===== src/rtl/unidad_control.sv =====
// Control unit: fetches an 8-bit instruction, decodes it into the datapath control word
// during a single execute cycle, and sequences pc through jumps, branches and HALT.
module unidad_control #(
    parameter logic [3:0]  ALU_ADD  = 4'b0000,
    parameter logic [3:0]  ALU_SUB  = 4'b0001,
    parameter logic [3:0]  ALU_AND  = 4'b0010,
    parameter logic [3:0]  ALU_OR   = 4'b0011,
    parameter logic [3:0]  ALU_XOR  = 4'b0100,
    parameter logic [1:0]  SH_NONE  = 2'b00,
    parameter logic [1:0]  SH_LEFT  = 2'b01,
    parameter logic [1:0]  SH_RIGHT = 2'b10,
    parameter int unsigned FLAG_Z   = 0,
    parameter int unsigned FLAG_C   = 1
) (
    input  logic        clk,
    input  logic        rst_n,
    input  logic        start,
    input  logic [7:0]  instr,
    input  logic [3:0]  flags,
    output logic [3:0]  pc,
    output logic [15:0] control,
    output logic        busy,
    output logic        halted
);

    typedef enum logic [1:0] {
        ST_IDLE  = 2'b00,
        ST_FETCH = 2'b01,
        ST_EXEC  = 2'b10,
        ST_HALT  = 2'b11
    } state_t;

    localparam logic [3:0] OP_JMP  = 4'hB;
    localparam logic [3:0] OP_JZ   = 4'hC;
    localparam logic [3:0] OP_JNZ  = 4'hD;
    localparam logic [3:0] OP_JC   = 4'hE;
    localparam logic [3:0] OP_HALT = 4'hF;

    state_t      state_r, state_s;
    logic [3:0]  pc_r, pc_s;
    logic [15:0] control_r, control_s;
    logic [7:0]  ir_r, ir_s;
    logic        busy_r, halted_r;
    logic        unused_flags_s;

    // Word layout: {regA, regB, dest, we, MB, ALU, SH, MF, MD}
    function automatic logic [15:0] decode(input logic [7:0] ins);
        logic [1:0] a;
        logic [1:0] b;
        a = ins[3:2];
        b = ins[1:0];
        case (ins[7:4])
            4'h1:    decode = {2'b00, 2'b00, a, 1'b1, 1'b0, 4'b0000, SH_NONE,  1'b0, 1'b1};
            4'h2:    decode = {2'b00, b,     a, 1'b1, 1'b0, 4'b0000, SH_NONE,  1'b1, 1'b0};
            4'h3:    decode = {a,     b,     a, 1'b1, 1'b0, ALU_ADD, SH_NONE,  1'b0, 1'b0};
            4'h4:    decode = {a,     b,     a, 1'b1, 1'b0, ALU_SUB, SH_NONE,  1'b0, 1'b0};
            4'h5:    decode = {a,     b,     a, 1'b1, 1'b0, ALU_AND, SH_NONE,  1'b0, 1'b0};
            4'h6:    decode = {a,     b,     a, 1'b1, 1'b0, ALU_OR,  SH_NONE,  1'b0, 1'b0};
            4'h7:    decode = {a,     b,     a, 1'b1, 1'b0, ALU_XOR, SH_NONE,  1'b0, 1'b0};
            4'h8:    decode = {2'b00, b,     a, 1'b1, 1'b0, 4'b0000, SH_LEFT,  1'b1, 1'b0};
            4'h9:    decode = {2'b00, b,     a, 1'b1, 1'b0, 4'b0000, SH_RIGHT, 1'b1, 1'b0};
            4'hA:    decode = {2'b00, a, 12'b0001_0000_0000};
            default: decode = 16'h0000;
        endcase
    endfunction

    function automatic logic branch_taken(input logic [3:0] op, input logic [3:0] fl);
        case (op)
            OP_JMP:  branch_taken = 1'b1;
            OP_JZ:   branch_taken = fl[FLAG_Z];
            OP_JNZ:  branch_taken = ~fl[FLAG_Z];
            OP_JC:   branch_taken = fl[FLAG_C];
            default: branch_taken = 1'b0;
        endcase
    endfunction

    assign unused_flags_s = ^flags;

    // Next-state, pc sequencing and control-word generation
    always_comb begin
        state_s   = state_r;
        pc_s      = pc_r;
        ir_s      = ir_r;
        control_s = 16'h0000;
        case (state_r)
            ST_IDLE, ST_HALT: begin
                if (start) begin
                    state_s = ST_FETCH;
                    pc_s    = 4'd0;
                end else begin
                    state_s = state_r;
                end
            end
            ST_FETCH: begin
                state_s   = ST_EXEC;
                ir_s      = instr;
                control_s = decode(instr);
            end
            ST_EXEC: begin
                if (ir_r[7:4] == OP_HALT) begin
                    state_s = ST_HALT;
                end else if (branch_taken(ir_r[7:4], flags)) begin
                    state_s = ST_FETCH;
                    pc_s    = ir_r[3:0];
                end else begin
                    state_s = ST_FETCH;
                    pc_s    = pc_r + 4'd1;
                end
            end
            default: begin
                state_s = ST_IDLE;
                pc_s    = 4'd0;
            end
        endcase
    end

    // State, pc, instruction and registered status outputs
    always_ff @(posedge clk or negedge rst_n) begin
        if (!rst_n) begin
            state_r   <= ST_IDLE;
            pc_r      <= 4'd0;
            ir_r      <= 8'h00;
            control_r <= 16'h0000;
            busy_r    <= 1'b0;
            halted_r  <= 1'b0;
        end else begin
            state_r   <= state_s;
            pc_r      <= pc_s;
            ir_r      <= ir_s;
            control_r <= control_s;
            busy_r    <= (state_s == ST_FETCH) || (state_s == ST_EXEC);
            halted_r  <= (state_s == ST_HALT);
        end
    end

    assign pc      = pc_r;
    assign control = control_r;
    assign busy    = busy_r;
    assign halted  = halted_r;

endmodule

===== config.mk =====
export PLATFORM = asap7
export DESIGN_NAME = unidad_control
export DESIGN_NICKNAME = d
export VERILOG_FILES = /design/src/rtl/unidad_control.sv
export SDC_FILE = /design/constraint.sdc
export NUM_CORES = 1
export LEC_CHECK = 0
export BUFFER_PORTS_ARGS = -buffer_cell BUFx2_ASAP7_75t_R
export CAP_MARGIN = 20
export CORE_UTILIZATION = 30
export CORNER = BC
export DETAILED_ROUTE_END_ITERATION = 10
export PLACE_DENSITY_LB_ADDON = 0.08
export SLEW_MARGIN = 40
export SYNTH_ARGS = -nofsm -noshare
export SYNTH_HDL_FRONTEND = slang
export SYNTH_SLANG_ARGS = --single-unit

===== constraint.sdc =====
# times in ps, capacitances in fF
create_clock -name clk -period 310 [get_ports clk]
set_input_delay 15.5 -clock clk [delete_from_list [all_inputs] [get_ports clk]]
set_output_delay 15.5 -clock clk [all_outputs]
set_load 2 [all_outputs]

===== asap7_excerpts/config.mk =====
# Excerpt of asap7/config.mk
# The design's config.mk overrides what is set with ?=.
export DONT_USE_CELLS          = *x1p*_ASAP7* *xp*_ASAP7*
export DONT_USE_CELLS          += SDF* ICG*
export PLACE_DENSITY ?= 0.60
export MIN_ROUTING_LAYER       ?= M2
export MIN_CLK_ROUTING_LAYER   ?= M4
export MAX_ROUTING_LAYER       ?= M7

===== asap7_excerpts/tech.lef =====
# Excerpt of asap7/lef/asap7_tech_1x_201209.lef
LAYER M1
  TYPE ROUTING ;
  DIRECTION VERTICAL ;
  PITCH 0.036 ;
  WIDTH 0.018 ;
END M1
LAYER M2
  TYPE ROUTING ;
  DIRECTION HORIZONTAL ;
  WIDTH 0.018 ;
  PITCH 0.045 0.036 ;
END M2
LAYER M3
  TYPE ROUTING ;
  DIRECTION VERTICAL ;
  PITCH 0.036 ;
  WIDTH 0.018 ;
END M3
LAYER M4
  TYPE ROUTING ;
  DIRECTION HORIZONTAL ;
  PITCH 0.048 ;
  WIDTH 0.024 ;
END M4
LAYER M5
  TYPE ROUTING ;
  DIRECTION VERTICAL ;
  PITCH 0.048 ;
  WIDTH 0.024 ;
END M5
LAYER M6
  TYPE ROUTING ;
  DIRECTION HORIZONTAL ;
  PITCH 0.064 ;
  WIDTH 0.032 ;
END M6
LAYER M7
  TYPE ROUTING ;
  DIRECTION VERTICAL ;
  PITCH 0.064 ;
  WIDTH 0.032 ;
  TYPE ROUTING ;
  DIRECTION VERTICAL ;
END M7
# Excerpt of asap7/lef/asap7sc7p5t_28_R_1x_220121a.lef
SITE asap7sc7p5t
  CLASS CORE ;
  SIZE 0.054 BY 0.270 ;
END asap7sc7p5t

===== asap7_excerpts/setRC.tcl =====
# Excerpt of asap7/setRC.tcl
# kohm/um and fF/um, for estimates until the routed wires are extracted.
set_layer_rc -layer M2 -resistance 4.62311E-02 -capacitance 1.84542E-01
set_layer_rc -layer M3 -resistance 3.63251E-02 -capacitance 1.53955E-01
set_layer_rc -layer M4 -resistance 2.03083E-02 -capacitance 1.89434E-01
set_layer_rc -layer M5 -resistance 1.93005E-02 -capacitance 1.71593E-01
set_layer_rc -layer M6 -resistance 1.18619E-02 -capacitance 1.76146E-01
set_layer_rc -layer M7 -resistance 1.25311E-02 -capacitance 1.47030E-01
set_wire_rc -signal -resistance 3.23151E-02 -capacitance 1.73323E-01
set_wire_rc -clock -resistance 5.13971E-02 -capacitance 1.44549E-01

===== asap7_excerpts/cells.lib =====
/* Parts of the Liberty data used for synthesis and timing (excerpt, values as in the source).
   Cells: for some kinds of gate, the type with the most total area after synthesis of run 1. Some
   cells of the worst setup path after synthesis of run 1 are included. Delay tables are given for
   some arcs of that path. Where several tables fit an arc's edges, the slowest sets its delay;
   tables that set no delay on this path are left out. The other tables are samples, cut to their
   first index points. All files have the units and conditions of the first. Everything else is left
   out. */
/* asap7/lib/NLDM/asap7sc7p5t_AO_RVT_FF_nldm_211120.lib.gz */
library (asap7sc7p5t_AO_RVT_FF_nldm_211120) {
  delay_model : table_lookup;
  capacitive_load_unit (1,ff);
  leakage_power_unit : "1pW";
  time_unit : "1ps";
  voltage_unit : "1V";
  input_threshold_pct_fall : 50;
  input_threshold_pct_rise : 50;
  nom_temperature : 0;
  nom_voltage : 0.77;
  output_threshold_pct_fall : 50;
  output_threshold_pct_rise : 50;
  slew_lower_threshold_pct_fall : 10;
  slew_lower_threshold_pct_rise : 10;
  slew_upper_threshold_pct_fall : 90;
  slew_upper_threshold_pct_rise : 90;
  operating_conditions (PVT_0P77V_0C) {
    process : 1;
    temperature : 0;
    voltage : 0.77;
  }
  lu_table_template (delay_template_7x7_x1) {
    variable_1 : input_net_transition;
    variable_2 : total_output_net_capacitance;
  }
  cell (AO31x2_ASAP7_75t_R) {
    area : 0.23328;
    pin (Y) {
      direction : output;
      function : "(A1 * A2 * A3) + (B)";
      timing () {
        related_pin : "A2";
        timing_sense : positive_unate;
        timing_type : combinational;
        cell_fall (delay_template_7x7_x1) {
          index_1 ("5, 10, 20, 40, 80, 160, 320");
          index_2 ("1.44, 2.88, 5.76, 11.52, 23.04, 46.08, 92.16");
          values ( \
            "14.0489, 16.2491, 20.0286, 26.9635, 40.4242, 67.1831, 120.646", \
            "15.2248, 17.4242, 21.2113, 28.1492, 41.6119, 68.3764, 121.836", \
            "17.2747, 19.4893, 23.2942, 30.2435, 43.7115, 70.4727, 123.936", \
            "20.326, 22.6253, 26.5163, 33.5293, 47.0225, 73.7859, 127.24", \
            "24.7268, 27.1591, 31.1645, 38.3107, 51.8764, 78.7802, 132.162", \
            "31.1765, 33.8148, 38.0885, 45.3562, 58.9704, 85.797, 139.359", \
            "40.435, 43.4642, 48.1176, 55.8134, 69.5503, 96.4873, 150.032" \
          );
        }
      }
    }
    pin (A1) {
      direction : input;
      capacitance : 1.23661;
    }
    pin (A2) {
      direction : input;
      capacitance : 1.15767;
    }
    pin (A3) {
      direction : input;
      capacitance : 1.1476;
    }
    pin (B) {
      direction : input;
      capacitance : 0.995971;
    }
  }
}
/* asap7/lib/NLDM/asap7sc7p5t_INVBUF_RVT_FF_nldm_220122.lib.gz */
library (asap7sc7p5t_INVBUF_RVT_FF_nldm_211120) {
  cell (INVx1_ASAP7_75t_R) {
    area : 0.04374;
    leakage_power () {
      value : 32.6162;
    }
    pin (Y) {
      direction : output;
      function : "!A";
    }
    pin (A) {
      direction : input;
      capacitance : 0.683716;
    }
  }
}
/* asap7/lib/NLDM/asap7sc7p5t_OA_RVT_FF_nldm_211120.lib.gz */
library (asap7sc7p5t_OA_RVT_FF_nldm_211120) {
  lu_table_template (delay_template_7x7_x1) {
    variable_1 : input_net_transition;
    variable_2 : total_output_net_capacitance;
  }
  cell (OA211x2_ASAP7_75t_R) {
    area : 0.11664;
    pin (Y) {
      direction : output;
      function : "(A1 * B * C) + (A2 * B * C)";
      timing () {
        related_pin : "B";
        timing_sense : positive_unate;
        timing_type : combinational;
        when : "(A1 * A2 * C)";
        cell_fall (delay_template_7x7_x1) {
          index_1 ("5, 10, 20, 40, 80, 160, 320");
          index_2 ("1.44, 2.88, 5.76, 11.52, 23.04, 46.08, 92.16");
          values ( \
            "25.5709, 28.4498, 33.0229, 40.6906, 54.6497, 81.6411, 135.344", \
            "27.1545, 30.0301, 34.6137, 42.2793, 56.2518, 83.2508, 136.919", \
            "30.2822, 33.1619, 37.7473, 45.4664, 59.4371, 86.4662, 140.152", \
            "37.2423, 40.0897, 44.6696, 52.339, 66.1468, 93.1346, 146.809", \
            "48.6831, 51.7503, 56.5542, 64.3494, 78.3568, 105.297, 158.872", \
            "65.2794, 68.6959, 73.9071, 82.1731, 96.3258, 123.216, 176.919", \
            "90.0987, 93.9446, 99.7867, 108.586, 123.282, 150.49, 204.032" \
          );
        }
      }
    }
    pin (A1) {
      direction : input;
      capacitance : 0.541166;
    }
    pin (A2) {
      direction : input;
      capacitance : 0.570419;
    }
    pin (B) {
      direction : input;
      capacitance : 0.437017;
    }
    pin (C) {
      direction : input;
      capacitance : 0.447261;
    }
  }
}
/* asap7/lib/NLDM/asap7sc7p5t_SIMPLE_RVT_FF_nldm_211120.lib.gz */
library (asap7sc7p5t_SIMPLE_RVT_FF_nldm_250407) {
  cell (AND3x1_ASAP7_75t_R) {
    area : 0.08748;
    cell_leakage_power : 64.4823;
    leakage_power () {
      value : 64.4823;
    }
    pin (Y) {
      direction : output;
      function : "(A * B * C)";
    }
    pin (A) {
      direction : input;
      capacitance : 0.653322;
    }
    pin (B) {
      direction : input;
      capacitance : 0.612447;
    }
    pin (C) {
      direction : input;
      capacitance : 0.645417;
    }
  }
  cell (NOR2x1_ASAP7_75t_R) {
    area : 0.08748;
    cell_leakage_power : 45.8729;
    leakage_power () {
      value : 45.8729;
    }
    pin (Y) {
      direction : output;
      function : "(!A * !B)";
    }
    pin (A) {
      direction : input;
      capacitance : 1.08944;
    }
    pin (B) {
      direction : input;
      capacitance : 1.10419;
    }
  }
}
/* asap7/lib/NLDM/asap7sc7p5t_SEQ_RVT_FF_nldm_220123.lib */
library (asap7sc7p5t_SEQ_RVT_FF_nldm_220123) {
  power_lut_template (passive_power_template_7x1) {
    variable_1 : input_transition_time;
  }
  cell (DFFASRHQNx1_ASAP7_75t_R) {
    area : 0.37908;
    leakage_power () {
      value : 190.671;
    }
    pin (QN) {
      direction : output;
      function : "IQN";
    }
    pin (CLK) {
      direction : input;
      capacitance : 0.503152;
      internal_power () {
        when : "(!D * !RESETN * !SETN * !QN)";
        rise_power (passive_power_template_7x1) {
          index_1 ("5, 10, 20");
          values ( \
            "0.3345, 0.32966, 0.324972" \
          );
        }
      }
    }
    pin (D) {
      direction : input;
      capacitance : 0.623429;
    }
    pin (RESETN) {
      direction : input;
      capacitance : 0.802909;
    }
    pin (SETN) {
      direction : input;
      capacitance : 1.16446;
    }
    ff (IQN,IQNN) {
      clear : "!SETN";
      clocked_on : "CLK";
      next_state : "!D";
      preset : "!RESETN";
    }
  }
}

# ---- Yosys cells after proc, flatten, opt, wreduce, memory -nomap -nowiden
# Index checks and enable logic that the tools add are counted.
dict set report totals {
  inputBits 15
  wordCells 48
  ff_bits 32
  output_inout_bits 22
}
dict set report classes {
  mux 12
  add_sub_neg 1
  reduce_logical 5
  n_eq_ne 23
  n_bitwise 1
}
# op count
set ops {}
lappend ops {{$pmux 16 s10} 1}
lappend ops {{$eq 4x4->1 const B} 8}
lappend ops {{$eq 4x3->1 const B} 4}
lappend ops {{$mux 16} 1}
lappend ops {{$mux 4} 3}
lappend ops {{$eq 2x2->1 const B} 4}
lappend ops {{$eq 4x2->1 const B} 2}
lappend ops {{$pmux 4 s2} 1}
lappend ops {{$pmux 2 s3} 1}
lappend ops {{$add 4x1->4 const B} 1}
lappend ops {{$eq 2x1->1 const B} 2}
lappend ops {{$eq 4x1->1 const B} 1}
lappend ops {{$mux 2} 2}
lappend ops {{$ne 2x2->1 const B} 2}
lappend ops {{$pmux 1 s4} 1}
lappend ops {{$reduce_and 3->1} 1}
lappend ops {{$logic_not 2->1} 1}
lappend ops {{$mux 1} 2}
lappend ops {{$reduce_bool 2->1} 1}
lappend ops {{$reduce_or 2->1} 1}
lappend ops {{$logic_or 1x1->1} 1}
lappend ops {{$not 1->1} 1}

# ---- Depth between registers and ports, before layout
# Gate-level depths: netlist of run 1.
dict set report depth {
  word_depth 7
  mapped_depth 6
  mapped_depth_nobuf 5
}

# ---- Worst setup path before layout of run 1
# No wires, ideal clock.
dict set report synth_path {
  path_kind {register -> register}
  from {register ir_r[4]}
  to {register pc_r[2], in the netlist pc[2]}
  arrival_time_ps 166.4
  required_time_ps 304.3
  synth_period_minus_slack_ps 172.2
  setup_ps 5.7
  path_buffers 0
  path_slack_ps 137.8
  stages_incl_launch_ff 6
  path_cell_list {DFFASRHQNx1 XOR2x1 OR3x2 AO31x2 OA211x2 AO221x2}
}
dict set report synth_via {
  elab_chain_cells 7
  word_cells_on_any_way 13
  cone_classes {eq/ne (6); mux (6); reduce/logical (1)}
}
# element line
set synth_rtl {}
lappend synth_rtl {{start: declaration} 42} ;# logic [7:0] ir_r, ir_s;
lappend synth_rtl {{start signal: assignment} 129} ;# ir_r <= ir_s;
lappend synth_rtl {{$eq 4x4->1} 68} ;# case (op)
lappend synth_rtl {{$pmux 1 s4} 68}
lappend synth_rtl {{$mux 1} 100} ;# if (ir_r[7:4] == OP_HALT) begin
lappend synth_rtl {{$mux 1} 85} ;# case (state_r)
lappend synth_rtl {{$mux 4} 102} ;# end else if (branch_taken(ir_r[7:4], flags)) begin
lappend synth_rtl {{$mux 4} 100}
lappend synth_rtl {{$pmux 4 s2} 85}
lappend synth_rtl {{end signal: assignment} 128} ;# pc_r <= pc_s;
lappend synth_rtl {{end: declaration} 40} ;# logic [3:0] pc_r, pc_s;
# Parallel ways exist; a longest one is shown, timed or not. The select of a mux whose other input is x is not followed.
# A chain may end at the register's enable or synchronous reset.

# ---- Worst setup path in the final report of run 1
dict set report layout_path {
  from {register state_r[0]}
  to {register control_r[12], in the netlist control[12]}
}
dict set report layout_via {
  elab_chain_cells 2
}
# element line
set layout_rtl {}
lappend layout_rtl {{start: declaration} 39} ;# state_t state_r, state_s;
lappend layout_rtl {{start signal: assignment} 127} ;# state_r <= state_s;
lappend layout_rtl {{$eq 2x1->1} 85}
lappend layout_rtl {{$mux 16} 85}
lappend layout_rtl {{via control_s[12]} 41} ;# logic [15:0] control_r, control_s;
lappend layout_rtl {{end signal: assignment} 130} ;# control_r <= control_s;
lappend layout_rtl {{end: declaration} 41}
# The timed path passes the listed nets, and every way through them passes these cells.

# ---- Use of the excerpt's cells after synthesis of run 1
# cell count area_um2
set synth_cells_by_type {}
lappend synth_cells_by_type {DFFASRHQNx1 31 11.751}
lappend synth_cells_by_type {INVx1 34 1.487}
lappend synth_cells_by_type {AND3x1 12 1.050}
lappend synth_cells_by_type {NOR2x1 9 0.787}
lappend synth_cells_by_type {AO31x2 2 0.467}
lappend synth_cells_by_type {OA211x2 4 0.467}
lappend synth_cells_by_type {{types not in the excerpt (27)} 65 6.678}
lappend synth_cells_by_type {{all cells} 157 22.686}

# ---- Worst setup path after synthesis of run 1, arc by arc
# No wires, ideal clock.
dict set report synth_path_start {
  path_kind {register -> register}
  launch_clk_at_ps 0.0
}
# cell pins edges input_transition_ps load_fF cell_delay_ps out_arrival_ps
set synth_path_arcs {}
lappend synth_path_arcs {DFFASRHQNx1 {CLK to QN} {rise to fall} 0.0 3.64 47.8 47.8}
lappend synth_path_arcs {XOR2x1 {A to Y} {fall to fall} 30.4 0.64 21.1 68.9}
lappend synth_path_arcs {OR3x2 {C to Y} {fall to fall} 11.5 3.65 29.7 98.6}
lappend synth_path_arcs {AO31x2 {A2 to Y} {fall to fall} 16.0 2.32 17.8 116.4}
lappend synth_path_arcs {OA211x2 {B to Y} {fall to fall} 9.5 0.53 25.2 141.6}
lappend synth_path_arcs {AO221x2 {C to Y} {fall to fall} 9.0 0.62 24.8 166.4}
dict set report synth_capture {
  arrival_time_ps 166.4
  required_time_ps 304.3
  path_slack_ps 137.9
}

==> key figures, run 1 <==
Status
  – Status: complete, no violations

Place
  – Number of port buffers: 33
  – Final HPWL DP: 324.2 µm
  – Final Wtd Congestion: 0.5259

Layout
  – Final Util: 40.30%
  – Area Overhead vs Synth: 28.47%
  – Share of layout cells above drive strength 1: about a third
  – Inserted Diodes: 0
  – Fin nets: 245

Timing
  – Fin. Hold Viols: 0
  – Slew headroom: 66.90%
  – Setup TNS: 0 ps
  – Worst Tran Pin Value: between 100 and 150 ps
  – Final min period: 191.9 ps
  – Clock skew: 3.068 ps
  – Final cycle utilization of the critical path: 61.90%
  – Pins Over Slew Limit: 0
  – Fmax: between 5 and 6 GHz
  – Final setup fails: 0
  – RSZ-0062 raised after global routing: false

Clock tree
  – CTS tree: done
  – Worst-Skew Late Latency: approximately 36 ps
  – Bufs on Longest Clock Path: 2
  – Cts repair resizes: 0
  – Num CTS Buffers: 5
  – CTS root buf: BUFx2
  – CTS sink count: 31
  – H-tree depth: 2
  – CTS clk-pin slew, worst paths: about 22 ps

Synth
  – FF+latch count, synth: 31
  – Cell variety after synth: 33
  – Area share of the largest cell type after synthesis: 51.80%
  – Area leader, netlist: DFFASRHQNx1
  – Post-Syn Area: about 23 µm²
  – Synth Area per Inst: 0.1445 µm²
  – Most frequent cells after synthesis: INVx1, DFFASRHQNx1, AND3x1, NOR2x1, AND2x2
  – Sequential element share of the synthesized area: 51.80%
  – Synth Instances: 157
  – Most used DFF post-synth: DFFASRHQNx1
  – Ys Warns: 1
  – Most numerous cell in the Yosys netlist: INVx1
  – Synth area leaders: DFFASRHQNx1, INVx1, AND3x1, NOR2x1, AND2x2
  – Asr flop ratio synth: 100.0%

GRT
  – M4 Use GR: 1.983%
  – M3 usage: under 10%
  – Tot GR Track Use: 4.866%
  – M2 GRT Util: 10.15%
  – Gr ovfl total: 0
  – First-pass GRT wire length: 698 µm
  – Pin count of the biggest net entering global routing: 32
  – GR peak layer: M2
  – Vias in the first global route: 1543

Routing
  – M4 WL: 31 µm
  – M2 WL: 171 µm
  – Vias: between 1500 and 2000
  – DRT Pass-1 Iters: 3
  – Initial drt markers: 29
  – Post-DRT Antenna Nets: 0
  – Vias per cell: 5.348
  – WL final: 427 µm
  – M3 routed WL: 201 µm
  – Residual DRC: 0
  – WL/cell: 1.457 µm

Power
  – Power, Total: between 500 and 600 µW
  – Part of the power in the clock network: 18.2%
  – Leakage: 0.01311 µW
  – Switch Pwr: 220.3 µW
  – Worst IR Drop VDD: 4089 µV
  – Sw Ratio: ~40%
  – Power per Cell Area: between 15000 and 20000 mW/mm²
  – Comb pwr share: 42.1%
  – Pint: 338.5 µW
  – Seq pwr share: between 30% and 40%

Floorplan
  – Core area: 72.32 µm²
  – Die span in x: 10.70 µm
  – IO Count: 37
  – Die area: between 100 and 150 µm²
  – Row count: 31
  – Die Height: 10.70 µm
  – Initial core utilization: about a third

Worst setup path
  – Crit-path cells: INVx2 -> AND2x2 -> AND5x2 -> AO32x1
  – Required time worst endpoint: 333 ps
  – Worst-path maximum fanout: 13
  – Worst EP arrival: 215 ps
  – Slowest-stage cell, CP: DFFASRHQNx1
  – Critical Path Start Type: register
  – CP peak stage delay: 64 ps
  – Crit Path Class: register to register
  – CP endpoint kind: register

Worst hold path
  – Hold Crit Class: primary input to asynchronous set/reset pin

Run
  – MaxCap Viol Count: 0
flip-flops by register name, summed over array words and instances (netlist names):
register	flops
control	15
ir_r	8
pc	4
state_r	2
busy	1
halted	1
cell usage in the layout, fill, tap and decap left out, types with 4 or more instances in the layout:
cell type / count
AND2x2: 8
AND3x1: 12
AO21x1: 7
BUFx2: 50
DFFASRHQNx1: 31
INVx1: 34
NAND2x1: 4
NOR2x1: 9
OA211x2: 4
OA21x2: 6
OR3x1: 7
TIEHIx1: 31
power groups by stage:
stage / clock network [µW] / registers [µW] / logic, µW
after global placement: 0 / 226 / 233
after detailed placement: 0 / 226 / 234
final: 102 / 222 / 235
after global routing: 108 / 226 / 248
after CTS: 105 / 222 / 237
after floorplan: 0 / 213 / 209
worst max-delay path: cells and delay by family (launching register included):
kind                   cells  cell delay [ps]
buffers and inverters      1               23
AO/OA/AOI/OAI              1               20
AND/OR/NAND/NOR            2               69
flip-flops                 1               64
area by class of cell:
type	count	area, µm²
well taps	62	1.808
multi-input cells	82	8.763
flip-flops and latches	31	11.75
inverters	35	1.545
clock buffers	8	0.7436
repair buffers	43	3.135
fillers	395	43.17
tie cells	32	1.400
cell families after synthesis:
group           count (synthesis)  synth area share (%)
buf+inv                        42                 9.190
other cells                     2                0.3856
simple gates                   50                 21.02
flops                          31                 51.80
compound gates                 28                 14.72
xor+xnor                        4                 2.892
per-stage QoR:
stage | std cells | instance area [µm²] | worst slack (ps) | hold slack [ps]
6_report | 293 | 29.15 | 118.1 | 2.485
5_1_grt | 293 | 29.15 | 111.9 | 1.560
4_1_cts | 293 | 29.15 | 117.9 | 1.561
3_5_place_dp | 275 | 27.67 | 122.5 | 33.63
3_3_place_gp | 275 | 27.67 | 124.0 | 34.32
2_1_floorplan | 187 | 24.00 | 137.9 | -1.404
worst paths after layout:
path,from,end,slack (ps),cells after the start
setup / recovery,state_r[0],control[12],118,4
hold / removal,rst_n,control[2],2,2
setup reg to reg,state_r[0],control[12],118,4
hold reg to reg,ir_r[1],ir_r[1],39,1
max in group asynchronous,rst_n,control[11],280,2
min in group clk,instr[5],control[8],3,2
repair_timing:
action	4_1_cts	5_1_grt
setup buffers	0	0
endpoints found under the hold margin	47	0
hold buffers	10	0
endpoints found under the setup margin	0	0
layer usage:
metal  part of all wire (%)  vias up
M2                       40      858
M1                        -      618
M4                      7.3       24
M3                       47       67
M5                      5.2        0
M6                        0        0
M7                        0        -
No activity file was read; power rests on OpenSTA's default activity.
==> run 2, diff against run 1 <==
==> constraint.sdc (replaced) <==
# times in ps, capacitances in fF
create_clock -name clk -period 155 [get_ports clk]
set_input_delay 7.75 -clock clk [delete_from_list [all_inputs] [get_ports clk]]
set_output_delay 7.75 -clock clk [all_outputs]
set_load 2 [all_outputs]
==> key figures, run 2 (synthesized netlist as in run 1, its figures left out) <==
Status
  – Status: complete, but fails checks (was complete, no violations)
  – Failing checks: setup timing

Timing
  – Final min period: 179.0 ps (was 191.9 ps)
  – Final worst slack: -24.02 ps (was 118.1 ps)
  – Final cycle utilization of the critical path: 115.5% (was 61.90%)
  – Clock skew: 3.552 ps (was 3.068 ps)
  – Worst Tran Pin Value: 100.6 ps (was 105.9 ps)
  – Fmax: 5.586 GHz (was 5.211 GHz)
  – Fin. Hold Viols: 0 (unchanged)
  – Slew headroom: 68.56% (was 66.90%)
  – Pins Over Slew Limit: 0 (unchanged)
  – Final setup fails: 4 (was 0)
  – RSZ-0062 raised after global routing: true (was false)

Routing
  – Initial drt markers: 22 (was 29)
  – Vias per cell: 5.263 (was 5.348)
  – WL final: 438 µm (was 427 µm)
  – WL/cell: 1.369 µm (was 1.457 µm)
  – Vias: 1684 (was 1567)
  – DRT Pass-1 Iters: 2 (was 3)
  – Post-DRT Antenna Nets: 0 (unchanged)
  – Residual DRC: 0 (unchanged)

Clock tree
  – CTS root buf: BUFx2 (unchanged)
  – Worst-Skew Late Latency: 38 ps (was 36 ps)
  – Bufs on Longest Clock Path: 2 (unchanged)
  – H-tree depth: 2 (unchanged)
  – CTS clk-pin slew, worst paths: 25 ps (was 22 ps)
  – CTS tree: done (unchanged)
  – Num CTS Buffers: 5 (unchanged)
  – CTS sink count: 31 (unchanged)

Layout
  – Fin nets: 272 (was 245)
  – Highest-count cells in the layout ignoring fill and taps: BUFx2, INVx1, DFFASRHQNx1, TIEHIx1, BUFx3 (was BUFx2, INVx1, DFFASRHQNx1, TIEHIx1, AND3x1)
  – Largest register FFs: 15 (unchanged)
  – Filler cell count: 424 (was 395)
  – Non-Filler Instances: 320 (was 293)
  – Inserted Diodes: 0 (unchanged)
  – Footprint of the multi-input gates: 8.835 µm² (was 8.763 µm²)
  – Share of layout cells above drive strength 1: 42.64% (was 35.06%)
  – Most common cell after layout, fill and taps aside: BUFx2 (unchanged)
  – Register area: 11.75 µm² (unchanged)
  – Area Overhead vs Synth: 39.59% (was 28.47%)
  – Fin area: 31.67 µm² (was 29.15 µm²)

Worst setup path
  – Critical Path Start Type: register (unchanged)
  – Worst-path maximum fanout: 4 (was 13)
  – Required time worst endpoint: 188 ps (was 333 ps)
  – Worst EP arrival: 212 ps (was 215 ps)
  – Crit Path Class: register to register (unchanged)
  – CP endpoint kind: register (unchanged)

Floorplan
  – Die Height: 10.70 µm (unchanged)
  – IO Count: 37 (unchanged)
  – Initial core utilization: 31.37% (unchanged)
  – Die span in x: 10.70 µm (unchanged)
  – Row count: 31 (unchanged)
  – Core area: 72.32 µm² (unchanged)
  – Die area: 114.4 µm² (unchanged)

GRT
  – Tot GR Track Use: 5.045% (was 4.866%)
  – Vias in the first global route: 1652 (was 1543)
  – Pin count of the biggest net entering global routing: 32 (unchanged)
  – Gr ovfl total: 0 (unchanged)
  – First-pass GRT wire length: 726 µm (was 698 µm)

Power
  – Comb pwr share: 49.9% (was 42.1%)
  – Pint: 809.2 µW (was 338.5 µW)
  – Power, Total: 1290 µW (was 558.9 µW)
  – Part of the power in the clock network: 17.7% (was 18.2%)
  – Switch Pwr: 481.1 µW (was 220.3 µW)
  – Seq pwr share: 32.4% (was 39.7%)
  – Worst IR Drop VDD: 8309 µV (was 4089 µV)
  – Power per Cell Area: 40750 mW/mm² (was 19180 mW/mm²)
  – Leakage: 0.01561 µW (was 0.01311 µW)
  – Sw Ratio: 37.29% (was 39.42%)

Place
  – Number of port buffers: 33 (unchanged)
  – Final Wtd Congestion: 0.5643 (was 0.5259)
  – Final HPWL DP: 336.3 µm (was 324.2 µm)
  – DP Area: 29.19 µm² (was 27.67 µm²)
  – Placed cells: 291 (was 275)

Run
  – MaxCap Viol Count: 0 (unchanged)

Worst hold path
  – Hold Crit Class: primary input to register (was primary input to asynchronous set/reset pin)
==> run 2: metal layers <==
| layer | track usage [%] | wire length [µm] |
|---|---|---|
| M7 | 0 | 0 |
| M6 | 0 | 0 |
| M5 | 2.251 | 25 |
| M4 | 2.128 | 32 |
| M3 | 9.508 | 201 |
| M2 | 10.93 | 179 |
==> run 2: layout make-up <==
| type | instances | share of cell area [%] |
|---|---|---|
| Inverter | 35 | 4.926 |
| Clock inverter | 1 | 0.2302 |
| Clock buffer | 7 | 2.440 |
| Tie cell | 32 | 4.420 |
| Tap cell | 62 | 5.709 |
| Sequential cell | 31 | 37.11 |
| Multi-Input combinational cell | 82 | 27.90 |
| Timing Repair Buffer | 70 | 17.27 |
==> run 2: repair_timing <==
item / CTS / global route
hold buffers: 20 / 0
resized for setup: 1 / 2
endpoints found under the hold margin: 51 / 0
pin swaps: 1 / 3
setup buffers: 0 / 1
setup endpoints to repair: 6 / 9
==> run 2: final timing paths <==
| path | start | end | slack (ps) | cells past startpoint |
|---|---|---|---|---|
| max | ir_r[4] | pc[2] | -24 | 5 |
| min | instr[6] | control[1] | 2 | 4 |
| max reg2reg | ir_r[4] | pc[2] | -24 | 5 |
| min reg2reg | ir_r[1] | ir_r[1] | 39 | 1 |
| max in group asynchronous | rst_n | pc[2] | 124 | 3 |
| min in group asynchronous | rst_n | control[1] | 4 | 3 |
==> run 2: critical path, stage by stage, from the launching register on <==
cell	delay, ps
DFFASRHQNx1	55
XOR2x1	22
OR3x2	29
AO31x2	18
OA211x2	26
AO221x2	25
==> run 2: per-stage QoR <==
stage / worst slack [ps] / hold WS [ps] / utilization (%) / setup TNS (ps)
6_report: -24.02 / 1.688 / 43.79 / -73.99
3_5_place_dp: -19.59 / 25.76 / 40.36 / -55.93
4_1_cts: -23.17 / 0.6536 / 43.57 / -71.57
5_1_grt: -25.92 / 1.327 / 43.79 / -85.60
2_1_floorplan: -16.67 / -9.154 / - / -47.08
3_3_place_gp: -18.05 / 25.69 / 40.36 / -49.82
==> run 2: power groups by stage <==
| stage | Sequential (µW) | Clock [µW] | Combinational (µW) |
|---|---|---|---|
| after floorplan | 425 | 0 | 419 |
| after global placement | 426 | 0 | 618 |
| after detailed placement | 426 | 0 | 620 |
| after CTS | 419 | 233 | 633 |
| after global routing | 424 | 241 | 675 |
| final | 418 | 228 | 644 |
==> run 3, diff against run 2 <==
--- a/config.mk
+++ b/config.mk
@@ -7,10 +7,12 @@
 export LEC_CHECK = 0
 export BUFFER_PORTS_ARGS = -buffer_cell BUFx2_ASAP7_75t_R
 export CAP_MARGIN = 20
+export CORE_MARGIN = 1
 export CORE_UTILIZATION = 30
 export CORNER = BC
+export CTS_CLUSTER_SIZE = 25
 export DETAILED_ROUTE_END_ITERATION = 10
-export PLACE_DENSITY_LB_ADDON = 0.08
+export PLACE_DENSITY = 0.61
 export SLEW_MARGIN = 40
 export SYNTH_ARGS = -nofsm -noshare
 export SYNTH_HDL_FRONTEND = slang
==> key figures, run 3 (synthesized netlist as in run 1, its figures left out) <==
Status
  – Status: complete, but fails checks (unchanged)
  – Failing checks: setup timing (unchanged)

GRT
  – First-pass GRT wire length: 689 µm (was 726 µm)
  – Vias in the first global route: 1644 (was 1652)
  – Tot GR Track Use: 4.810% (was 5.045%)
  – Pin count of the biggest net entering global routing: 32 (unchanged)
  – Gr ovfl total: 0 (unchanged)

Worst setup path
  – Worst EP arrival: 212 ps (about the same)
  – Worst-path maximum fanout: 4 (unchanged)
  – R2R Setup Slk: -24 ps (about the same)
  – CP endpoint kind: register (unchanged)
  – Reg2reg start: ir_r[4] (unchanged)
  – CP startpoint: ir_r[4] (unchanged)
  – Reg2reg path depth: 5 (unchanged)
  – Required time worst endpoint: 189 ps (was 188 ps)
  – Crit Path Class: register to register (unchanged)
  – RR Endpoint: pc[2] (unchanged)
  – Critical Path Start Type: register (unchanged)

Place
  – Place WS: -20.88 ps (was -19.59 ps)
  – Number of port buffers: 33 (unchanged)
  – Final HPWL DP: 317.7 µm (was 336.3 µm)
  – Final Wtd Congestion: 0.5416 (was 0.5643)
  – Placed cells: 291 (unchanged)
  – DP Area: 29.13 µm² (was 29.19 µm²)

Routing
  – Residual DRC: 0 (unchanged)
  – Initial drt markers: 26 (was 22)
  – Vias per cell: 5.202 (was 5.263)
  – DRT Pass-1 Iters: 2 (unchanged)
  – Vias: 1670 (was 1684)
  – WL final: 422 µm (was 438 µm)
  – Post-DRT Antenna Nets: 0 (unchanged)
  – WL/cell: 1.315 µm (was 1.369 µm)

Worst hold path
  – Worst Hold End: state_r[1] (was control[1])
  – HP Start: start (was instr[6])
  – Hold path cells: 4 (unchanged)
  – Hold Crit Class: primary input to register (unchanged)

Clock tree
  – CTS clk-pin slew, worst paths: 22 ps (was 25 ps)
  – CTS root buf: BUFx2 (unchanged)
  – Worst-Skew Late Latency: 37 ps (was 38 ps)
  – H-tree depth: 2 (unchanged)
  – CTS tree: done (unchanged)
  – Num CTS Buffers: 5 (unchanged)
  – CTS sink count: 31 (unchanged)
  – Bufs on Longest Clock Path: 2 (unchanged)

Power
  – Power per Cell Area: 40320 mW/mm² (was 40750 mW/mm²)
  – Leakage: 0.01575 µW (was 0.01561 µW)
  – Worst IR Drop VDD: 8280 µV (was 8309 µV)

Floorplan
  – Die area: 114.4 µm² (unchanged)
  – IO Count: 37 (unchanged)
  – Row count: 31 (unchanged)
  – Initial core utilization: 31.37% (unchanged)
  – Die Height: 10.70 µm (unchanged)
  – Core area: 72.32 µm² (unchanged)
  – Die span in x: 10.70 µm (unchanged)

Timing
  – RSZ-0062 raised after global routing: true (unchanged)
  – Fmax: 5.598 GHz (was 5.586 GHz)
  – Slew headroom: 69.26% (was 68.56%)
  – Final worst slack: -23.64 ps (was -24.02 ps)
  – Pins Over Slew Limit: 0 (unchanged)
  – Final min period: 178.6 ps (was 179.0 ps)
  – Worst Tran Pin Value: 98.37 ps (was 100.6 ps)
  – Setup TNS: -70.65 ps (was -73.99 ps)
  – Final setup fails: 4 (unchanged)
  – Fin. Hold Viols: 0 (unchanged)
  – Tightest hold margin: 2.535 ps (was 1.688 ps)
  – Final cycle utilization of the critical path: 115.3% (was 115.5%)
  – Clock skew: 3.022 ps (was 3.552 ps)

Layout
  – Non-Filler Instances: 321 (was 320)
  – Share of layout cells above drive strength 1: 43.24% (was 42.64%)
  – Area Overhead vs Synth: 40.17% (was 39.59%)
  – Fin area: 31.80 µm² (was 31.67 µm²)
  – Largest register FFs: 15 (unchanged)
  – Highest-count cells in the layout ignoring fill and taps: BUFx2, INVx1, DFFASRHQNx1, TIEHIx1, BUFx3 (unchanged)
  – Most common cell after layout, fill and taps aside: BUFx2 (unchanged)
  – Inserted Diodes: 0 (unchanged)
  – Fin nets: 273 (was 272)

Run
  – MaxCap Viol Count: 0 (unchanged)
[run 3: layer usage]
metal  part of all wire (%)  routed length [µm]  vias up  global-route usage [%]
M3                       48                 203       62                   9.536
M1                        -                   -      675                       -
M5                      5.2                  22        0                   2.288
M7                        0                   0        -                       0
M6                        0                   0        0                       0
M4                      9.0                  38       24                   2.164
M2                       37                 158      909                   9.602
[run 3: power breakdown]
group	internal [µW]	leakage [µW]	switching, µW
registers	354	0.00338	64.7
logic	333	0.0117	305
clock network	119	0.000647	107
total	805	0.0158	477
[run 3: through the flow]
step           util (%)  power (µW)
2_1_floorplan         -       844.1
3_3_place_gp      40.28        1030
3_5_place_dp      40.28        1033
4_1_cts           43.57        1268
5_1_grt           43.97        1332
6_report          43.97        1282
[run 3: worst max-delay path by stage]
stage / endpoint / cells after the start
floorplan: pc[2] / 5
CTS: pc[2] / 5
detailed placement: pc[2] / 5
global route: pc[2] / 5
global placement: pc[2] / 5
finish: pc[2] / 5
[run 3: critical path, cell delays in order (launching register included)]
cell and delay (ps):
DFFASRHQNx1 55, XOR2x1 22, OR3x2 29, AO31x2 18, OA211x2 26, AO221x2 25
[run 3: layout make-up]
type / count / area [µm²]
tap: 62 / 1.808
multi-input combinational: 82 / 8.894
tie: 32 / 1.400
timing repair buffer: 71 / 5.540
clock inverter: 1 / 0.07290
inverter: 35 / 1.560
sequential: 31 / 11.75
clock buffer: 7 / 0.7727
fill: 418 / 40.52
[run 3: repair_timing]
action	4_1_cts	5_1_grt
hold buffers	21	0
resized for setup	0	5
pin swaps	0	4
setup endpoints to repair	4	14
hold endpoints to repair	52	0
setup buffers	0	1
